$ cat src/rtl/weight_chain_sequencer.sv
// Weight chain sequencer: feeds input vectors element by element into a
// systolic weight chain, collects the flagged per-cell results into a result
// FIFO and throttles new vectors with a credit scheme so that every result
// already admitted into the chain is guaranteed a FIFO slot.
//
// Optional feature: define WEIGHT_SEQ_STATS_EN to add the stat_vectors and
// stat_stalls counter outputs. Without the macro the block is complete and
// those ports are absent.
module weight_chain_sequencer #(
  parameter int unsigned DATA_WIDTH    = 8,
  parameter int unsigned RESULT_WIDTH  = 16,
  parameter int unsigned INDEX_WIDTH   = 10,
  parameter int unsigned WEIGHT_AMOUNT = 4,
  parameter int unsigned NUM_CELLS     = 4,
  parameter int unsigned FIFO_DEPTH    = 8
) (
  input  logic                    clk,
  input  logic                    reset,
  // Vector element input
  input  logic [DATA_WIDTH-1:0]   in_value,
  input  logic                    in_valid,
  output logic                    in_ready,
  // Drive side of the first chain cell
  output logic [DATA_WIDTH-1:0]   chain_value,
  output logic [INDEX_WIDTH-1:0]  chain_index,
  output logic                    chain_enable,
  output logic [RESULT_WIDTH:0]   chain_result,
  // Result output of the last chain cell (MSB is the valid flag)
  input  logic [RESULT_WIDTH:0]   chain_out_result,
  // Result stream
  output logic [RESULT_WIDTH-1:0] res_data,
  output logic                    res_valid,
  input  logic                    res_ready,
  // Status
  output logic                    busy,
  output logic                    overflow
`ifdef WEIGHT_SEQ_STATS_EN
  ,
  output logic [31:0]             stat_vectors,
  output logic [31:0]             stat_stalls
`endif
);

  localparam int unsigned PTR_W     = (FIFO_DEPTH > 1) ? $clog2(FIFO_DEPTH) : 1;
  localparam int unsigned CNT_W     = $clog2(FIFO_DEPTH + 1);
  localparam int unsigned SUM_W     = CNT_W + 2;
  localparam int unsigned IDX_W     = $clog2(WEIGHT_AMOUNT);
  localparam int unsigned FLUSH_LEN = 2 * NUM_CELLS + WEIGHT_AMOUNT;
  localparam int unsigned FLUSH_W   = $clog2(FLUSH_LEN);

  localparam logic [1:0] S_FLUSH  = 2'd0;
  localparam logic [1:0] S_IDLE   = 2'd1;
  localparam logic [1:0] S_STREAM = 2'd2;

  // State and sequencing registers
  logic [1:0]              r_state;
  logic [FLUSH_W-1:0]      r_flush_cnt;
  logic [IDX_W-1:0]        r_idx;

  // Chain drive registers
  logic                    r_chain_en;
  logic [DATA_WIDTH-1:0]   r_chain_val;
  logic [INDEX_WIDTH-1:0]  r_chain_idx;

  // Credit bookkeeping and result FIFO
  logic [CNT_W-1:0]        r_outstanding;
  logic [RESULT_WIDTH-1:0] r_mem [FIFO_DEPTH];
  logic [PTR_W-1:0]        r_wptr;
  logic [PTR_W-1:0]        r_rptr;
  logic [CNT_W-1:0]        r_count;
  logic                    r_overflow;

  logic                    w_in_ready;
  logic                    w_credit_ok;
  logic [SUM_W-1:0]        w_demand;
  logic                    w_hs;
  logic                    w_reserve;
  logic [IDX_W-1:0]        w_send_idx;
  logic                    w_last;
  logic                    w_arrive;
  logic                    w_full;
  logic                    w_empty;
  logic                    w_pop;
  logic                    w_push;
  logic                    w_drop;
  logic [CNT_W-1:0]        w_out_next;

  function automatic logic [PTR_W-1:0] ptr_inc(input logic [PTR_W-1:0] p);
    return (p == PTR_W'(FIFO_DEPTH - 1)) ? '0 : p + PTR_W'(1);
  endfunction

  // A new vector needs one FIFO slot per cell, counting both queued results
  // and results still travelling through the chain.
  assign w_demand    = SUM_W'(r_count) + SUM_W'(r_outstanding) + SUM_W'(NUM_CELLS);
  assign w_credit_ok = (w_demand <= SUM_W'(FIFO_DEPTH));

  // Input ready depends only on state and credits, never on in_valid
  always_comb begin
    w_in_ready = 1'b0;
    unique case (r_state)
      S_IDLE:   w_in_ready = w_credit_ok;
      S_STREAM: w_in_ready = 1'b1;
      default:  w_in_ready = 1'b0;
    endcase
  end

  assign w_hs       = in_valid && w_in_ready;
  assign w_reserve  = w_hs && (r_state == S_IDLE);
  assign w_send_idx = (r_state == S_IDLE) ? '0 : r_idx;
  assign w_last     = (w_send_idx == IDX_W'(WEIGHT_AMOUNT - 1));

  // Results arriving while flushing belong to an abandoned vector
  assign w_arrive = chain_out_result[RESULT_WIDTH] && (r_state != S_FLUSH);
  assign w_empty  = (r_count == '0);
  assign w_full   = (r_count == CNT_W'(FIFO_DEPTH));
  assign w_pop    = !w_empty && res_ready;
  assign w_push   = w_arrive && (!w_full || w_pop);
  assign w_drop   = w_arrive && w_full && !w_pop;

  // FSM: flush countdown, then alternate between idle and streaming a vector
  always_ff @(posedge clk) begin
    if (reset) begin
      r_state     <= S_FLUSH;
      r_flush_cnt <= FLUSH_W'(FLUSH_LEN - 1);
      r_idx       <= '0;
    end else begin
      unique case (r_state)
        S_FLUSH: begin
          if (r_flush_cnt == '0) begin
            r_state <= S_IDLE;
          end else begin
            r_flush_cnt <= r_flush_cnt - FLUSH_W'(1);
          end
        end
        S_IDLE: begin
          if (w_hs) begin
            r_state <= S_STREAM;
            r_idx   <= IDX_W'(1);
          end
        end
        S_STREAM: begin
          if (w_hs) begin
            if (w_last) begin
              r_state <= S_IDLE;
              r_idx   <= '0;
            end else begin
              r_idx <= r_idx + IDX_W'(1);
            end
          end
        end
        default: begin
          r_state     <= S_FLUSH;
          r_flush_cnt <= FLUSH_W'(FLUSH_LEN - 1);
          r_idx       <= '0;
        end
      endcase
    end
  end

  // Chain drive: one registered beat per handshake, zeros otherwise
  always_ff @(posedge clk) begin
    if (reset) begin
      r_chain_en  <= 1'b0;
      r_chain_val <= '0;
      r_chain_idx <= '0;
    end else begin
      r_chain_en  <= w_hs;
      r_chain_val <= w_hs ? in_value : '0;
      r_chain_idx <= w_hs ? INDEX_WIDTH'(w_send_idx) : '0;
    end
  end

  // Outstanding count: reserve a whole vector at its first element, retire
  // one per arriving result. Saturates at zero so a stray flagged word cannot
  // wrap the count.
  always_comb begin
    w_out_next = r_outstanding;
    if (w_reserve) begin
      w_out_next = w_out_next + CNT_W'(NUM_CELLS);
    end
    if (w_arrive && (r_outstanding != '0)) begin
      w_out_next = w_out_next - CNT_W'(1);
    end
  end

  // Outstanding result register
  always_ff @(posedge clk) begin
    if (reset) begin
      r_outstanding <= '0;
    end else begin
      r_outstanding <= w_out_next;
    end
  end

  // FIFO storage; contents need no reset since reads are gated by occupancy
  always_ff @(posedge clk) begin
    if (!reset && w_push) begin
      r_mem[r_wptr] <= chain_out_result[RESULT_WIDTH-1:0];
    end
  end

  // FIFO pointers, occupancy and sticky overflow
  always_ff @(posedge clk) begin
    if (reset) begin
      r_wptr     <= '0;
      r_rptr     <= '0;
      r_count    <= '0;
      r_overflow <= 1'b0;
    end else begin
      if (w_push) begin
        r_wptr <= ptr_inc(r_wptr);
      end
      if (w_pop) begin
        r_rptr <= ptr_inc(r_rptr);
      end
      // Push into a full FIFO is only taken alongside a pop, so the slot the
      // head vacates is the one being written.
      if (w_push && !w_pop) begin
        r_count <= r_count + CNT_W'(1);
      end else if (w_pop && !w_push) begin
        r_count <= r_count - CNT_W'(1);
      end
      if (w_drop) begin
        r_overflow <= 1'b1;
      end
    end
  end

  assign in_ready     = w_in_ready;
  assign chain_value  = r_chain_val;
  assign chain_index  = r_chain_idx;
  assign chain_enable = r_chain_en;
  assign chain_result = '0;
  assign res_valid    = !w_empty;
  assign res_data     = w_empty ? '0 : r_mem[r_rptr];
  assign busy         = (r_state != S_IDLE) || (r_outstanding != '0);
  assign overflow     = r_overflow;

`ifdef WEIGHT_SEQ_STATS_EN
  localparam int unsigned RC_W = (NUM_CELLS > 1) ? $clog2(NUM_CELLS) : 1;

  logic [RC_W-1:0] r_res_cnt;
  logic [31:0]     r_stat_vectors;
  logic [31:0]     r_stat_stalls;

  // Statistics: a vector is complete when its last cell result arrives
  always_ff @(posedge clk) begin
    if (reset) begin
      r_res_cnt      <= '0;
      r_stat_vectors <= '0;
      r_stat_stalls  <= '0;
    end else begin
      if (w_arrive) begin
        if (r_res_cnt == RC_W'(NUM_CELLS - 1)) begin
          r_res_cnt      <= '0;
          r_stat_vectors <= r_stat_vectors + 32'd1;
        end else begin
          r_res_cnt <= r_res_cnt + RC_W'(1);
        end
      end
      if (in_valid && !w_in_ready) begin
        r_stat_stalls <= r_stat_stalls + 32'd1;
      end
    end
  end

  assign stat_vectors = r_stat_vectors;
  assign stat_stalls  = r_stat_stalls;
`endif

endmodule

$ cat config.mk
export PLATFORM = asap7
export DESIGN_NAME = weight_chain_sequencer
export DESIGN_NICKNAME = d
export VERILOG_FILES = /design/src/rtl/weight_chain_sequencer.sv
export SDC_FILE = /design/constraint.sdc
export NUM_CORES = 1
export LEC_CHECK = 0
export ABC_AREA = 1
export BUFFER_PORTS_ARGS = -buffer_cell BUFx2_ASAP7_75t_R
export CORE_ASPECT_RATIO = 1.2
export CORE_MARGIN = 3
export CORE_UTILIZATION = 30
export CORNER = TC
export CTS_BUF_LIST = BUFx4_ASAP7_75t_R BUFx8_ASAP7_75t_R BUFx16f_ASAP7_75t_R
export DETAILED_ROUTE_END_ITERATION = 6
export PLACE_DENSITY = 0.54
export RECOVER_POWER = 100
export SLEW_MARGIN = 20
export SYNTH_ARGS = -nofsm -noshare
export SYNTH_HDL_FRONTEND = slang
export SYNTH_SLANG_ARGS = --single-unit
$ cat constraint.sdc
# times in ps, capacitances in fF
create_clock -name clk -period 930 [get_ports clk]
set_clock_uncertainty 15 [all_clocks]
set_input_delay 139.5 -clock clk [delete_from_list [all_inputs] [get_ports clk]]
set_output_delay 139.5 -clock clk [all_outputs]
set_load 2 [all_outputs]
-- After elaboration in Yosys (flattened, before gate mapping)
Memory sizes are Yosys's and may differ from the RTL's. A register that Yosys moved wholly into a read port is not among the register bits.
Cells that the tools add are included.
- add/sub/neg operators: 10
- magnitude comparators: 1
- equal/unequal tests: 12
- mux-type cells: 24
- bitwise logic cells: 3
- reductions and logical operators: 29
- operator list (operator ; count):
    two-way mux 4 bit ; 5
    two-way mux 16 bit ; 1
    two-way mux 2 bit ; 8
    two-way mux 3 bit ; 4
    case mux 2 bit (3 select lines) ; 2
    subtractor 4 x 1 -> 4 bit (second input constant) ; 3
    logical AND 1 bit ; 11
    != test 2 bit (second input constant) ; 5
    zero test 4 bit ; 2
    case mux 4 bit (2 select lines) ; 1
    adder 3 x 1 -> 3 bit (second input constant) ; 2
    adder 5 x 3 -> 6 bit (second input constant) ; 1
    == test 3 bit (second input constant) ; 2
    <= comparator 6 x 4 -> 1 bit (second input constant) ; 1
    adder 4 x 4 -> 5 bit ; 1
    zero test 1 bit ; 5
    adder 4 x 1 -> 4 bit (second input constant) ; 1
    adder 4 x 3 -> 4 bit (second input constant) ; 1
    == test 2 bit (second input constant) ; 2
    == test 4 bit (second input constant) ; 1
    AND reduction 4 bit ; 1
    nonzero test 2 bit ; 2
    nonzero test 4 bit ; 1
    OR reduction 2 bit ; 2
    other kinds (10) ; 14
- bits in registers: 42
- memory bits (writable): 128
- bits of input ports: 29
- output and inout port bits: 56
- word-level logic and storage cells: 92
- memories: 1
- memory list (name ; words ; bits a word ; rd ports ; clocked after memory_dff ; write ports ; line ; source):
    r_mem ; 8 ; 16 ; 1 ; 1 ; 1 ; 67 ; logic [RESULT_WIDTH-1:0] r_mem [FIFO_DEPTH];

-- Logic depth before layout (Yosys ltp)
Gate-level depths: netlist of run 1.
- depth after elaboration: 9
- depth in mapped cells: 12

-- Least setup slack after synthesis of run 1
No wires, ideal clock.
- kind: input-to-reg
- from: input port chain_out_result[16]
- to: register r_count[3]
- arrival: 341.8 ps
- setup slack: 552.4 ps
- cell stages on the path: 10
- path buffers: 0
- cell sequence: NAND2x2 -> AO21x2 -> NOR2x2 -> FAx1 -> INVx1 -> FAx1 -> AO21x1 -> OAI21x1 -> OAI21x1 -> AOI21x1
- cells in the longest elaborated chain, start to end: 5
- elaborated cells between the ends (all ways): 7
- classes of those cells: 1 x mux; 6 x reduce/logical
- ends and longest elaborated chain (what ; line ; source):
    from (decl) ; 29 ; input logic [RESULT_WIDTH:0] chain_out_result,
    logical AND 1 bit * ; 113 ; assign w_arrive = chain_out_result[RESULT_WIDTH] && (r_state != S_FLUSH);
    logical AND 1 bit * ; 117 ; assign w_push = w_arrive && (!w_full || w_pop);
    zero test 1 bit ; 220 ; end else if (w_pop && !w_push) begin
    logical AND 1 bit ; 220 ;
    nonzero test 2 bit (no line) ; -- ;
    to (signal assigned) ; 219 ; r_count <= r_count + CNT_W'(1);
    to (signal assigned) ; 221 ; r_count <= r_count - CNT_W'(1);
    to (decl) ; 70 ; logic [CNT_W-1:0] r_count;
Mark *: on every way between the ends. The rest lies on a longest branch, timed or not.
A chain may end at the register's enable or synchronous reset.

==> summary.md, run 1 <==
| Metric | Value |
|---|---|
| Status | finished with violations |
| Failing checks | max-slew violations |
| Total gr overflow | 0 |
| Area grow syn2layout | 8.37% |
| Total wire length | 2480 µm |
| Max IR drop VDD | 2.14 mV |
| Register area share after synthesis | 40.1% |
| GRT Overall Usage | 4.43% |
| Setup Buffers After CTS | 0 |
| Multi-input gate area | 57.7 µm² |
| Buf/Inv on CP | 3 |
| Clk buf depth | 2 |
| Input/output buffers | 59 |
| Max-slew headroom | -0.186% |
| Hold Path Class | reg2reg |
| P per Cell Area | 5770 nW/µm² |
| Initial core utilization | 30.5% |
| Hold Crit Start | r_flush_cnt[1] |
| Fillers | 1867 |
| Number of gates given a new drive strength after cts | 0 |
| MaxCap Viol Count | 0 |
| Vias in the first global route | 6926 |
| Vias | 7516 |
| Mapped Area | 120 µm² |
| Distinct cells, synth | 26 |
| Slowest cell on the critical path | INVx1 |
| Tmin final | 635 ps |
| Levels on crit path | 7 |
| DRC Markers | 0 |
| Fin. max-slew vios | 10 |
| RSZ-0062 raised after global routing | no |
| Detailed placement HPWL | 1670 µm |
| CP arrival | 480 ps |
| Maximum clock frequency | 1.58 GHz |
| Setup TNS | 0 ps |
| R2r setup slk | 358 ps |
| Root buffer cell | BUFx8 |
| First-pass DRT Iterations | 4 |
| Die area | 677 µm² |
| Cell family with most CP delay | buffers and inverters |
| Nets@finish | 997 |
| Share of layout cells above drive strength 1 | 25.2% |
| Setup crit start kind | flip-flop |
| Sequential cell area | 48.1 µm² |
| Mapped Cells | 938 |
| Core Area | 393 µm² |
| CTS Sinks | 165 |
| Post-DR vias/cell | 6.60 |
| Antenna viol nets, final | 0 |
| First-pass GRT wire length | 3780 µm |
| CTS tree | done |
| DR WL/cell | 2.18 µm |
| Hold-fix buffer count after cts | 0 |
| FF+latch count, synth | 165 |
| Fin crit share | 68.2% |
| Io pins | 85 |
| Synth Area per Inst | 0.128 µm² |
| Critical path class | reg2out |
| Final core utilization | 33.1% |
| Die extent in x | 24.3 µm |
| Row count | 80 |
| Reg clk slew, reported paths | 14 ps |
| CP endpoint | res_data[1] |
| Worst slew pin tran | 321 ps |
| Critical-path cell list | BUFx2 > INVx1 > AO21x1 > AO21x1 > AO32x1 > NOR2x1 > BUFx2 |
| Setup crit end kind | output pin |
| Worst skew pair latency | 79 ps |
| Total CTS buffers | 17 |
| Worst R2R Path Depth | 9 |
| Crit path max fanout | 33 |
| Max incr delay on CP | 132 ps |
| Largest net degree at the start of global routing | 65 |
| Die Ht | 27.9 µm |
| DR iter-0 viols | 97 |
| Static Leak | 126 nW |
| RePlAce Congestion | 0.534 |
| R2R Path Start | r_count[1] |
| Terminus of the critical flop-to-flop path | r_mem[0][10] |
| Yosys synthesis warning count | 1 |
| Required time of the worst setup path | 776 ps |
| H-tree depth | 4 |
| Final setup vio count | 0 |
| Final hold vios | 0 |
| Antenna diodes | 0 |
[cell usage in the layout, fill, tap and decap left out, drive strengths merged]
master  instances
FA              2
OA21           72
AND2            9
AOI21          13
AND3           37
AO21          139
NAND3           4
DFFHQN        165
NOR2           34
NAND2         157
XOR2            2
AO32           17
TIELO          25
BUF            93
OR3             9
INV           129
OAI21          72
[where the power goes]
part / switching, W / internal (W) / total (W)
logic: 0.000127 / 0.000107 / 0.000234
clock network: 0.0000925 / 0.000159 / 0.000252
registers: 0.0000184 / 0.000246 / 0.000264
total: 0.000238 / 0.000512 / 0.000750
[Yosys cell counts, drive strengths merged]
| master | instances | area (µm²) |
|---|---|---|
| NAND3 | 4 | 0.642 |
| AO32 | 17 | 1.98 |
| OA21 | 72 | 7.35 |
| XOR2 | 2 | 0.321 |
| AND3 | 37 | 3.24 |
| TIELO | 1 | 0.0437 |
| NOR2 | 34 | 3.15 |
| AO21 | 139 | 12.2 |
| FA | 2 | 0.408 |
| AOI21 | 13 | 1.52 |
| DFFHQN | 165 | 48.1 |
| BUF | 84 | 8.34 |
| NAND2 | 157 | 17.4 |
| OR3 | 9 | 0.816 |
| OAI21 | 72 | 8.40 |
| INV | 121 | 5.32 |
| AND2 | 9 | 0.846 |
[area by class of cell]
class / instances / share of cell area, %
Multi-Input combinational cell: 567 / 44.4
Sequential cell: 165 / 37.0
Clock buffer: 24 / 5.30
Timing Repair Buffer: 69 / 4.26
Inverter: 121 / 4.10
Tap cell: 160 / 3.59
Tie cell: 25 / 0.841
Clock inverter: 8 / 0.504
[flip-flops by register name, indices dropped and copies added, names as in the netlist, named ones only]
name and count:
r_flush_cnt 4, chain_value 8, chain_index 2, chain_enable 1, r_state 2, overflow 1
r_wptr 3, r_count 4, r_rptr 3, r_idx 2, r_mem 128, r_outstanding 4
[worst min path at each step]
stage	end	cells past startpoint
after floorplan	r_flush_cnt[1]	1
after global placement	r_flush_cnt[1]	1
after detailed placement	r_flush_cnt[1]	1
after CTS	r_flush_cnt[1]	1
after global routing	r_flush_cnt[1]	1
final	r_flush_cnt[1]	1
[worst reg2reg max path, stage delays in order, from the launching register on]
cell and delay, ps:
DFFHQNx1 83, NAND2x2 16, NOR2x1 72, AO21x1 55
NOR2x1 35, NAND2x2 24, OR3x1 109, BUFx2 110
NAND2x2 23, OAI21x1 11
[layer usage]
metal / wire [µm] / global-route usage [%] / vias up
M3: 1130 / 8.59 / 269
M4: 183 / 1.64 / 55
M2: 1080 / 9.94 / 4149
M5: 87 / 1.37 / 0
M6: 0 / 0 / 0
M7: 0 / 0 / -
M1: - / - / 3043
[stage by stage]
stage	setup slack, ps	total power (W)	instance area, µm²	hold slack, ps	instances
after floorplan	552	0.000462	121	37.0	962
after global placement	406	0.000504	122	38.3	1105
after detailed placement	402	0.000504	122	38.8	1105
after CTS	324	0.000755	130	38.8	1137
after global routing	268	0.000777	130	39.8	1139
final	295	0.000750	130	38.5	1139
[logic make-up (layout without fill, tap and decap cells)]
kind of cell | after synthesis | count (layout) | synth area share, %
AOI/OAI and AO/OA | 313 | 313 | 26.2
and+or+nand+nor | 250 | 250 | 21.7
buffers and inverters | 205 | 222 | 11.4
DFF | 165 | 165 | 40.1
adders and majority gates | 2 | 2 | 0.340
xor gates and xnor gates | 2 | 2 | 0.267
other | 1 | 25 | 0.0364
No activity file was read; power rests on OpenSTA's default activity.
==> run 2, diff against run 1 <==
==> constraint.sdc (replaced) <==
# times in ps, capacitances in fF
create_clock -name clk -period 590 [get_ports clk]
set_clock_uncertainty 15 [all_clocks]
set_input_delay 88.5 -clock clk [delete_from_list [all_inputs] [get_ports clk]]
set_output_delay 88.5 -clock clk [all_outputs]
set_load 2 [all_outputs]
==> summary.md, run 2 (synthesis gave the netlist of run 1 again) <==
| Metric | Value |
|---|---|
| CTS tree | done |
| Cell-internal power | 0.000777 W (+52%) |
| Failing checks | max-slew violations |
| Critical-path cell list | NAND2x2 > NOR2x1 > AO21x1 > INVx2 > NAND2x1 > OR3x1 > NAND2x1 > OA21x2 |
| Vias | 7540 (+0.32%) |
| Fillers | 1888 (+1.1%) |
| Worst slew pin tran | 323 ps (+2.88 ps) |
| Max reg flops | 128 (unchanged) |
| Gate power share | 31.7% (+0.5 points) |
| Slowest cell on the critical path | OR3x1 |
| Static Leak | 122 nW (-2.8%) |
| Status | finished with violations |
| RSZ-0062 raised after global routing | no |
| Max IR drop VDD | 3.03 mV (+42%) |
| Worst R2R Path Depth | 8 (-1) |
| Hold path depth | 2 (+1) |
| Initial core utilization | 30.5% (unchanged) |
| Antenna viol nets, final | 0 (unchanged) |
| Io pins | 85 (unchanged) |
| GRT Overall Usage | 4.53% (+0.10 points) |
| Fin crit share | 85.7% |
| Commonest non-fill, non-tap cell in the layout | DFFHQNx1 |
| Total gr overflow | 0 (unchanged) |
| Maximum clock frequency | 1.98 GHz |
| Die area | 677 µm² (unchanged) |
| Largest net degree at the start of global routing | 65 (unchanged) |
| CTS Sinks | 165 (unchanged) |
| Psw | 0.000381 W (+60%) |
| Die extent in x | 24.3 µm (unchanged) |
| Final hold vios | 0 (unchanged) |
| Total CTS buffers | 17 (unchanged) |
| Most used cell, CP | NAND2x1 |
| Row count | 80 (unchanged) |
| Seq pwr share | 35.4% (+0.2 points) |
| DR WL M4 | 190 µm (+3.8%) |
| Antenna diodes | 0 (unchanged) |
| First-pass GRT wire length | 3840 µm (+1.6%) |
| Die Ht | 27.9 µm (unchanged) |
| Post-DR vias/cell | 6.61 (+0.14%) |
| Cell family with most CP delay | simple AND/OR/NAND/NOR gates |
| Max incr delay on CP | 138 ps (+6 ps) |
| Reg clk slew, reported paths | 14 ps (about the same) |
| Crit path max fanout | 32 (-3.0%) |
| Setup crit start kind | flip-flop |
| H-tree depth | 4 (unchanged) |
| Area grow syn2layout | 6.33% |
| Hold Path Class | in2reg |
| Max-slew headroom | -1.09% (-0.90 points) |
| Design Area, Final | 128 µm² (-1.9%) |
| Input/output buffers | 59 (unchanged) |
| Clk pwr share | 32.9% (-0.7 points) |
| Detailed placement HPWL | 1650 µm (-0.88%) |
| Largest reg by FF count | r_mem |
| Tmin final | 506 ps |
| Multi-input gate area | 55.2 µm² (-4.4%) |
| WHS Endpoint | chain_value[0] |
| P per Cell Area | 9070 nW/µm² (+57%) |
| DR WL/cell | 2.24 µm (+3.1%) |
| Vias in the first global route | 6821 (-1.5%) |
| Setup crit end kind | flip-flop |
| Total wire length | 2560 µm (+3.3%) |
| First-pass DRT Iterations | 4 (unchanged) |
| DRC Markers | 0 (unchanged) |
| Share of layout cells above drive strength 1 | 20.8% (-4.4 points) |
| Final setup vio count | 0 (unchanged) |
| DP Area | 123 µm² (+0.33%) |
| Setup TNS | 0 ps (unchanged) |
| Buf/Inv on CP | 1 (-2) |
| Core Area | 393 µm² (unchanged) |
| Most frequent cells in the layout | DFFHQNx1 (164), NAND2x1 (142), AO21x1 (139), INVx1 (119) |
| M3 WL | 1200 µm (+6.3%) |
| Sw frac | 32.9% (+1.2 points) |
| Clk buf depth | 2 (unchanged) |
| Worst skew pair latency | 78 ps (about the same) |
| Hold-fix buffer count after cts | 0 (unchanged) |
| Total power | 0.00116 W (+54%) |
| Terminus of the critical flop-to-flop path | r_mem[5][11] |
| Nets@finish | 999 (+0.20%) |
| MaxCap Viol Count | 0 (unchanged) |
| RePlAce Congestion | 0.534 (-0.15%) |
| Sequential cell area | 48.1 µm² (unchanged) |
| Setup Buffers After CTS | 0 (unchanged) |
| Required time of the worst setup path | 639 ps (-137 ps) |
| Routed length on M2 | 1100 µm (+2.0%) |
| R2r setup slk | 84 ps (-274 ps) |
| Fin. max-slew vios | 34 (+24) |
| DR iter-0 viols | 167 (+72%) |
| Number of gates given a new drive strength after cts | 0 (unchanged) |
| R2R Path Start | r_count[1] |
| Critical path class | reg2reg |
| Hold Crit Start | in_value[0] |
| Root buffer cell | BUFx8 |
| CP arrival | 555 ps (+75 ps) |
==> run 2: cell count changes in the layout (fill, tap and decap cells not counted), sizes merged <==
| cell | change |
|---|---|
| CKINVDC | +1 |
| INV | +3 |
| BUF | -2 |
==> run 2: stage by stage <==
stage / cells / hold WS (ps) / util [%] / setup slack [ps]
6_report: 1141 / 12.2 / 32.5 / 84.1
5_1_grt: 1141 / 8.28 / 32.5 / 61.9
4_1_cts: 1139 / 9.02 / 33.1 / 89.0
3_5_place_dp: 1107 / 38.7 / 31.2 / 161
3_3_place_gp: 1107 / 38.5 / 31.2 / 165
2_1_floorplan: 962 / 37.0 / - / 226
==> run 2: layout make-up <==
class	instances	area share (%)
repair buffers	71	4.60
well taps	160	3.66
flip-flops and latches	165	37.7
clock buffers	20	4.74
inverters	121	4.17
tie cells	25	0.857
multi-input cells	567	43.2
clock inverters	12	1.02
==> run 2: per-layer routing <==
layer,part of all wire [%],vias to the layer above,global-route usage [%]
M2,43,4176,10.1
M6,0,0,0
M5,2.7,0,1.22
M7,0,-,0
M1,-,3048,-
M3,47,264,8.92
M4,7.4,52,1.76
==> run 2: worst register-to-register path, stage by stage (launching register included) <==
cell      delay, ps
DFFHQNx1         80
NAND2x2          21
NOR2x1           61
AO21x1           61
INVx2            16
NAND2x1          18
OR3x1           138
NAND2x1          55
OA21x2           28
==> run 2: how the worst max path moves through the flow <==
stage | from | end | slack (ps) | cells past startpoint
2_1_floorplan | r_count[1] | r_count[3] | 226 | 12
3_5_place_dp | r_count[1] | r_mem[3][3] | 161 | 7
3_3_place_gp | r_count[2] | r_mem[3][9] | 165 | 7
6_report | r_count[1] | r_mem[5][11] | 84 | 8
4_1_cts | flip-flop | res_data[2] | 89 | 4
5_1_grt | r_count[2] | r_mem[5][7] | 62 | 7
==> run 2: power by group through the flow <==
stage	clock network [W]	registers, W	logic (W)
2_1_floorplan	0	0.000418	0.000310
3_3_place_gp	0	0.000420	0.000377
3_5_place_dp	0	0.000420	0.000378
4_1_cts	0.000386	0.000410	0.000379
5_1_grt	0.000397	0.000411	0.000391
6_report	0.000381	0.000410	0.000367
